`src/rtl/csa_pkg.sv`:
```
// Shared types and constants for the sequential carry-select adder.
// The state enum and slice width are common to the sequencer and its helpers.
package csa_pkg;

    localparam int SLICE_W = 8;

    typedef enum logic [1:0] {
        IDLE,
        RUN,
        DONE
    } csa_seq_state_t;

    // Number of slice cycles needed to cover an operand of the given width.
    function automatic int slice_count(input int width);
        return width / SLICE_W;
    endfunction

endpackage

```
`src/rtl/csa8.sv`:
```
// 8-bit carry-select adder slice.
// The low nibble ripples; the high nibble is precomputed for both carries and selected.
module csa8 (
    input  logic [7:0] a,
    input  logic [7:0] b,
    input  logic       cin,
    output logic [7:0] sum,
    output logic       cout
);

    logic [4:0] lo;
    logic [4:0] hi_c0;
    logic [4:0] hi_c1;

    always_comb begin
        lo    = {1'b0, a[3:0]} + {1'b0, b[3:0]} + {4'b0000, cin};
        hi_c0 = {1'b0, a[7:4]} + {1'b0, b[7:4]};
        hi_c1 = {1'b0, a[7:4]} + {1'b0, b[7:4]} + 5'd1;
    end

    // The low nibble's carry picks which precomputed high half is used.
    always_comb begin
        sum[3:0] = lo[3:0];
        if (lo[4]) begin
            sum[7:4] = hi_c1[3:0];
            cout     = hi_c1[4];
        end else begin
            sum[7:4] = hi_c0[3:0];
            cout     = hi_c0[4];
        end
    end

endmodule

```
`src/rtl/csa_seq_adder.sv`:
```
// Sequencer that adds WIDTH-bit operands through one shared csa8 slice, LSB slice first,
// with valid/ready handshakes on both the operand and the result side.
module csa_seq_adder
    import csa_pkg::*;
#(
    parameter int WIDTH = 32
) (
    input  logic             clk,
    input  logic             rst,
    input  logic             start_valid,
    output logic             start_ready,
    input  logic [WIDTH-1:0] a,
    input  logic [WIDTH-1:0] b,
    input  logic             cin,
    output logic             res_valid,
    input  logic             res_ready,
    output logic [WIDTH-1:0] sum,
    output logic             cout,
    output logic             ovf,
    output logic             busy
);

    localparam int NSLICE = slice_count(WIDTH);
    localparam int IDX_W  = $clog2(NSLICE) + 1;

    if ((WIDTH % SLICE_W) != 0 || WIDTH < SLICE_W) begin : g_bad_width
        $error("csa_seq_adder: WIDTH must be a multiple of 8 and at least 8");
    end

    csa_seq_state_t state;
    csa_seq_state_t next_state;

    logic [WIDTH-1:0]   a_sh;
    logic [WIDTH-1:0]   b_sh;
    logic [WIDTH-1:0]   sum_q;
    logic [WIDTH-1:0]   sum_shift;
    logic               carry_q;
    logic [IDX_W-1:0]   idx_q;
    logic               a_msb_q;
    logic               b_msb_q;
    logic               cout_q;
    logic               ovf_q;
    logic               last_slice;
    logic [SLICE_W-1:0] slice_sum;
    logic               slice_cout;

    csa8 u_csa8 (
        .a    (a_sh[SLICE_W-1:0]),
        .b    (b_sh[SLICE_W-1:0]),
        .cin  (carry_q),
        .sum  (slice_sum),
        .cout (slice_cout)
    );

    assign last_slice = (idx_q == IDX_W'(NSLICE - 1));

    // Each new slice byte enters at the MSB end, so after NSLICE cycles the bytes are in order.
    if (WIDTH == SLICE_W) begin : g_single_slice
        assign sum_shift = slice_sum;
    end else begin : g_multi_slice
        assign sum_shift = {slice_sum, sum_q[WIDTH-1:SLICE_W]};
    end

    always_ff @(posedge clk) begin
        if (rst) begin
            state <= IDLE;
        end else begin
            state <= next_state;
        end
    end

    always_comb begin
        next_state = state;
        unique case (state)
            IDLE: if (start_valid) next_state = RUN;
            RUN:  if (last_slice) next_state = DONE;
            DONE: if (res_ready) next_state = IDLE;
            default: next_state = IDLE;
        endcase
    end

    always_comb begin
        start_ready = 1'b0;
        res_valid   = 1'b0;
        busy        = 1'b0;
        unique case (state)
            IDLE: start_ready = 1'b1;
            RUN:  busy = 1'b1;
            DONE: begin
                res_valid = 1'b1;
                busy      = 1'b1;
            end
            default: start_ready = 1'b0;
        endcase
    end

    // Datapath: operand capture in IDLE, one slice per cycle in RUN, results held otherwise.
    always_ff @(posedge clk) begin
        if (rst) begin
            a_sh    <= '0;
            b_sh    <= '0;
            sum_q   <= '0;
            carry_q <= 1'b0;
            idx_q   <= '0;
            a_msb_q <= 1'b0;
            b_msb_q <= 1'b0;
            cout_q  <= 1'b0;
            ovf_q   <= 1'b0;
        end else begin
            case (state)
                IDLE: begin
                    if (start_valid) begin
                        a_sh    <= a;
                        b_sh    <= b;
                        carry_q <= cin;
                        idx_q   <= '0;
                        a_msb_q <= a[WIDTH-1];
                        b_msb_q <= b[WIDTH-1];
                    end
                end
                RUN: begin
                    a_sh    <= a_sh >> SLICE_W;
                    b_sh    <= b_sh >> SLICE_W;
                    sum_q   <= sum_shift;
                    carry_q <= slice_cout;
                    if (last_slice) begin
                        cout_q <= slice_cout;
                        ovf_q  <= (a_msb_q == b_msb_q) && (slice_sum[SLICE_W-1] != a_msb_q);
                    end else begin
                        idx_q <= idx_q + IDX_W'(1);
                    end
                end
                default: begin
                end
            endcase
        end
    end

    assign sum  = sum_q;
    assign cout = cout_q;
    assign ovf  = ovf_q;

endmodule

```
`config.mk`:
```
export PLATFORM = asap7
export DESIGN_NAME = csa_seq_adder
export DESIGN_NICKNAME = d
export VERILOG_FILES = /design/src/rtl/csa_pkg.sv /design/src/rtl/csa8.sv /design/src/rtl/csa_seq_adder.sv
export SDC_FILE = /design/constraint.sdc
export NUM_CORES = 1
export LEC_CHECK = 0
export BUFFER_PORTS_ARGS = -buffer_cell BUFx2_ASAP7_75t_R
export CORE_MARGIN = 1.2
export CORE_UTILIZATION = 45
export CORNER = TC
export DETAILED_ROUTE_END_ITERATION = 6
export GPL_ROUTABILITY_DRIVEN = 0
export PLACE_DENSITY = 0.72
export SYNTH_ARGS = -nofsm -noshare
export SYNTH_HDL_FRONTEND = slang
export SYNTH_SLANG_ARGS = --single-unit
```
`constraint.sdc`:
```
# times in ps, capacitances in fF
create_clock -name clk -period 669 [get_ports clk]
set_input_delay 33.45 -clock clk [delete_from_list [all_inputs] [get_ports clk]]
set_output_delay 33.45 -clock clk [all_outputs]
set_load 3 [all_outputs]
```
==> results.cfg, run 1 <==
[critical_path]
reg2regPathDepth = 5
worstPathRequired_ps = 718
crit_path_top_delay_cell = DFFHQNx1
r2r_slack_ps = 217
slowest_delay_ps = 140
cp.arrival_ps = 502
r2r_start = state[1]$_SDFFE_PP0P_
path_max_fanout = 48
r2r_end = b_sh[2]$_SDFFE_PP0P_
critPathKind = reg -> reg
worst_setup_path_end_kind = flip-flop
cp-start-kind = flip-flop
critical_path.cell_chain = NAND2x2 -> BUFx3 -> NAND2x1 -> OA211x2 -> AOI211x1

[placement]
placed_area_um2 = 80.3
pre_cts_slack_ps = 234
io_buffers = 105
place_hpwl_mm = 1.02
place_inst = 676

[power]
p_int_mw = 0.299
powerDensity_nw_per_um2 = 5000
swShare_pct = 28.3
p_leak_nw = 63.2
pwr-share-comb_pct = 22.1
ir_drop_v = 0.00146
p_switching_mw = 0.118
seqPwrFrac_pct = 51.3
power_frac_clock_pct = 26.6
finalPower_mw = 0.417

[routing]
dr.pass1.iters = 4
wl_per_cell_um = 2.02
avgViaCountPerCell = 7.04
drt_iter0_markers = 171
vias = 4984
drc_errors = 0
wirelength_mm = 1.43
ant_nets = 0

[timing]
hold_viol = 0
slew_violations = 0
finClkSkew_ps = 5.81
rsz0062_at_grt = no
setup_slack_ps = 217
worst_pin_slew_ps = 290
fin_tns_setup_ps = 0
fmax_mhz = 2210
setup_viol = 0
min_period_ps = 452
slew_headroom_pct = 9.51
min_period_over_period_pct = 67.6
holdWs_ps = 7.06

[global_route]
grt-ovfl-total = 0
grt_max_degree = 60
grt_pass1_wl_mm = 2.28
grt_pass1_vias = 4804
grt_usage_pct = 7.62

[status]
status = complete, no violations

[clocking]
clk_latency_ps = 68
cts_setup_buffers = 0
cts_max_level = 3
cts-buffers-inserted = 9
cts_tree = built
cts_max_path_buffers = 2
cts.clk_slew.worst_paths_ps = 32
numClockSinks = 106
cts_root_buf = BUFx4

[yosys]
ys.warnings.count = 1
synth_area_um2 = 73.1
ys_types = 32
ys_seq_area_share_pct = 42.3
ys_ff_latch = 106
synthCells = 522
synth_nets = 596
syn_area_per_cell_um2 = 0.140

[die]
rows = 46
die_w_um = 15.1
io_pins = 106
core_um2 = 158
start_util_pct = 46.4
die_h_um = 15.1
die-area_um2 = 229

[final_layout]
fill_cells = 794
multiInputGateArea_um2 = 35.8
postLayoutCellArea_um2 = 83.4
final-seq-area_um2 = 30.9
drive_above_1_share_pct = 42.5
area_growth_syn_to_layout_pct = 14.2
utilization_pct = 52.9
final_cells = 708
antennaDiodeCount = 0
fin_nets = 685

[worst_hold_path]
worstHoldEndpoint = a_sh[0]$_SDFFE_PP0P_
min_from = a[0]
hold_path_class = in -> reg
hold_path_depth = 4

[run]
maxCapViolCount = 0
[critical path, delay by kind of cell, from the launching register on]
kind            cells  cell delay (ps)
flops               1              140
compound gates      2               60
simple gates        2              127
buf+inv             1               88
[flip-flops by register name, summed over array words and instances (netlist names)]
signal,count
sum,32
state,2
a_sh,32
cout,1
a_msb_q,1
b_sh,32
ovf,1
idx_q,3
carry_q,1
b_msb_q,1
[synth_stat cells]
cell | number | area share [%]
INVx1 | 63 | 3.8
NAND2x1 | 56 | 6.7
OAI21x1 | 1 | 0.16
OR2x2 | 1 | 0.12
AND3x1 | 4 | 0.48
FAx1 | 5 | 1.4
AOI21x1 | 5 | 0.80
NOR2x1 | 7 | 0.84
DFFHQNx1 | 106 | 42
AND2x4 | 1 | 0.20
INVx2 | 1 | 0.080
XOR2x2 | 2 | 0.44
AO22x1 | 1 | 0.18
MAJx2 | 1 | 0.18
OR2x4 | 1 | 0.16
OA211x2 | 80 | 13
XOR2x1 | 1 | 0.24
BUFx2 | 47 | 4.7
NAND2x2 | 1 | 0.20
AOI211x1 | 49 | 12
OA31x2 | 1 | 0.30
BUFx3 | 1 | 0.12
XNOR2x1 | 2 | 0.48
OR3x1 | 4 | 0.48
AND2x2 | 20 | 2.4
AO21x1 | 31 | 3.7
AO32x1 | 15 | 2.4
OAI22x1 | 2 | 0.40
OA21x2 | 8 | 1.1
XNOR2x2 | 3 | 0.66
NOR3x1 | 1 | 0.22
AOI221x1 | 1 | 0.28
[final cells by class]
cell class | count | share of cell area, %
Timing Repair Buffer | 126 | 11.1
Sequential cell | 106 | 37.1
Tap cell | 92 | 3.22
Multi-Input combinational cell | 304 | 42.9
Clock buffer | 14 | 2.08
Inverter | 64 | 3.37
Clock inverter | 2 | 0.227
[power by group through the flow]
stage	clock [mW]	combinational [mW]	sequential (mW)
global route	0.117	0.0970	0.215
detailed placement	0	0.0907	0.222
CTS	0.112	0.0918	0.214
finish	0.111	0.0921	0.214
global placement	0	0.0895	0.222
floorplan	0	0.0740	0.220
[layer usage]
layer | vias to the layer above | track usage (%) | wire, um
M2 | 2658 | 17.5 | 573
M1 | 1989 | - | -
M4 | 47 | 2.62 | 146
M3 | 290 | 14.1 | 646
M5 | 0 | 3.09 | 62
M7 | - | 0 | 0
M6 | 0 | 0 | 0
[cells by family (layout without fill, tap and decap cells)]
| kind of cell | count (synthesis) | in the layout | share of synthesized area, % |
|---|---|---|---|
| AND/OR/NAND/NOR | 96 | 96 | 11.8 |
| XOR/XNOR | 8 | 8 | 1.82 |
| buffers and inverters | 112 | 206 | 8.66 |
| flip-flops | 106 | 106 | 42.3 |
| adder cells (fa/ha/maj) | 6 | 6 | 1.58 |
| AO/OA/AOI/OAI | 194 | 194 | 33.8 |
[cell usage in the layout, fill, tap and decap left out, types with 7 or more instances in the layout]
cell        n
AO32x1     15
OA211x2    80
NAND2x1    56
INVx1      63
AO21x1     31
AND2x2     20
OA21x2      8
AOI211x1   49
DFFHQNx1  106
BUFx2     123
NOR2x1      7
BUFx4       9
[repair_timing]
action / CTS / global route
resized for setup: 0 / 0
hold buffers: 10 / 6
hold endpoints to repair: 10 / 6
[how the worst max path moves through the flow]
| stage | startpoint | endpoint | depth (start not counted) |
|---|---|---|---|
| floorplan | b_sh[0]$_SDFFE_PP0P_ | ovf$_SDFFE_PP0P_ | 10 |
| CTS | state[1]$_SDFFE_PP0P_ | b_sh[2]$_SDFFE_PP0P_ | 5 |
| global route | state[1]$_SDFFE_PP0P_ | b_sh[2]$_SDFFE_PP0P_ | 5 |
| global placement | state[1]$_SDFFE_PP0P_ | a_sh[22]$_SDFFE_PP0P_ | 5 |
| finish | state[1]$_SDFFE_PP0P_ | b_sh[2]$_SDFFE_PP0P_ | 5 |
| detailed placement | state[1]$_SDFFE_PP0P_ | b_sh[2]$_SDFFE_PP0P_ | 5 |
(Power assumes the default switching activity.)
==> inputs of run 2 (changes only) <==
==> constraint.sdc (replaced) <==
# times in ps, capacitances in fF
create_clock -name clk -period 450 [get_ports clk]
set_input_delay 22.5 -clock clk [delete_from_list [all_inputs] [get_ports clk]]
set_output_delay 22.5 -clock clk [all_outputs]
set_load 3 [all_outputs]
==> run 2 against run 1 <==
Core utilization increased by 2.8 points. Power increased by 59%. Register-to-register slack got worse by 130 ps. Worst hold slack improved by 0.42 ps. Clock skew decreased by 1.0 ps. Setup slack got worse by 130 ps. Combinational power increased by 57%. Sequential power increased by 49%. Wire length increased by 1.8%. Cell count increased by 7.2%. Cell area increased by 5.3%. Highest routed layer unchanged.
==> results.cfg, run 2 (synthesis results as in run 1) <==
[clocking]
cts_root_buf = BUFx4
cts.clk_slew.worst_paths_ps = 31
cts_max_level = 3
cts_tree = built
cts_setup_buffers = 0
cts_max_path_buffers = 2
clk_latency_ps = 67
numClockSinks = 106
cts-buffers-inserted = 9

[timing]
finClkSkew_ps = 4.80
worst_pin_slew_ps = 295
fmax_mhz = 2760
hold_viol = 0
fin_tns_setup_ps = 0
slew_violations = 0
min_period_ps = 363
slew_headroom_pct = 7.76
rsz0062_at_grt = no
setup_viol = 0
min_period_over_period_pct = 80.6

[final_layout]
final_common_cell = BUFx2
area_growth_syn_to_layout_pct = 20.3
fill_cells = 747
fin_nets = 736
layout_common_cells = 173 x BUFx2, 106 x DFFHQNx1, 80 x OA211x2, 63 x INVx1, 56 x NAND2x1
antennaDiodeCount = 0
final_cells = 759
drive_above_1_share_pct = 46.9

[die]
die_h_um = 15.1
start_util_pct = 46.4
die_w_um = 15.1
die-area_um2 = 229
rows = 46
io_pins = 106
core_um2 = 158

[power]
power_frac_clock_pct = 30.3
swShare_pct = 27.0
p_leak_nw = 68.2
pwr-share-comb_pct = 21.8
ir_drop_v = 0.00237
powerDensity_nw_per_um2 = 7560
p_int_mw = 0.485
seqPwrFrac_pct = 47.9
p_switching_mw = 0.180

[global_route]
grt_usage_pct = 7.89
grt-ovfl-total = 0
grt_pass1_vias = 5030
grt_pass1_wl_mm = 2.38
use_m3_pct = 15.0
use_m2_pct = 18.3
use_m4_pct = 2.50
grt.busiest_layer = M2
grt_max_degree = 73

[run]
maxCapViolCount = 0

[routing]
wl_per_cell_um = 1.91
avgViaCountPerCell = 6.83
vias = 5185
drt_iter0_markers = 179
dr.pass1.iters = 4
ant_nets = 0
wirelength_mm = 1.45
drc_errors = 0

[critical_path]
critPathKind = reg -> out
path_max_fanout = 30
worst_setup_path_end_kind = primary output
worstPathRequired_ps = 428
cp.arrival_ps = 340
cp-start-kind = flip-flop

[status]
status = complete, no violations

[placement]
place_hpwl_mm = 1.00
io_buffers = 105
place_inst = 676

[worst_hold_path]
hold_path_class = in -> reg
==> run 2: changes by cell type in the layout (fill, tap and decap cells not counted), sizes merged <==
cell / before / now
INV: 66 / 67
BUF: 140 / 190
==> run 2: per-layer routing <==
metal	share of wire (%)	wire length [um]	up-vias
M1	-	-	2092
M2	41	593	2759
M3	46	668	289
M4	9.6	140	45
M5	3.4	50	0
M6	0	0	0
M7	0	0	-
==> run 2: layout make-up <==
cell class | instances | area, um2 | area share, %
inverter | 64 | 2.81 | 3.20
clock buffer | 13 | 2.30 | 2.62
multi-input combinational | 304 | 35.8 | 40.8
timing repair buffer | 177 | 13.1 | 14.9
clock inverter | 3 | 0.248 | 0.282
sequential | 106 | 30.9 | 35.2
tap | 92 | 2.68 | 3.05
==> run 2: final timing paths <==
kind                               from                    end  slack, ps  depth (start not counted)
setup / recovery  state[0]$_SDFFE_PP0P_                   busy         87                          4
hold / removal                    b[25]  b_sh[25]$_SDFFE_PP0P_          7                          4
setup reg to reg  state[0]$_SDFFE_PP0P_   a_sh[3]$_SDFFE_PP0P_         89                          4
hold reg to reg   a_sh[14]$_SDFFE_PP0P_  a_sh[14]$_SDFFE_PP0P_         57                          1
==> run 2: stage by stage <==
step           power (mW)  hold slack [ps]  worst slack [ps]  util, %  instance area, um2
2_1_floorplan       0.437             35.3               118        -                73.1
3_3_place_gp        0.463             54.6              99.3     51.0                80.4
3_5_place_dp        0.465             54.1              98.2     51.0                80.4
4_1_cts             0.667             4.98              86.6     55.8                87.9
5_1_grt             0.683             2.14              70.7     55.8                87.9
6_report            0.664             7.48              87.3     55.8                87.9
==> run 2: power groups by stage <==
stage,Sequential (mW),Clock [mW],Combinational (mW)
2_1_floorplan,0.327,0,0.110
3_3_place_gp,0.330,0,0.133
3_5_place_dp,0.330,0,0.135
4_1_cts,0.318,0.204,0.145
5_1_grt,0.319,0.212,0.152
6_report,0.318,0.202,0.145
==> run 2: what timing repair did <==
item                      4_1_cts  5_1_grt
hold endpoints to repair       68        0
hold buffers                   67        0
resized for setup               0        0
==> run 2: critical path, cell delays in order (launching register included) <==
cell and delay, ps:
DFFHQNx1 89, INVx2 66, AND2x2 59, OR2x2 33
BUFx2 24
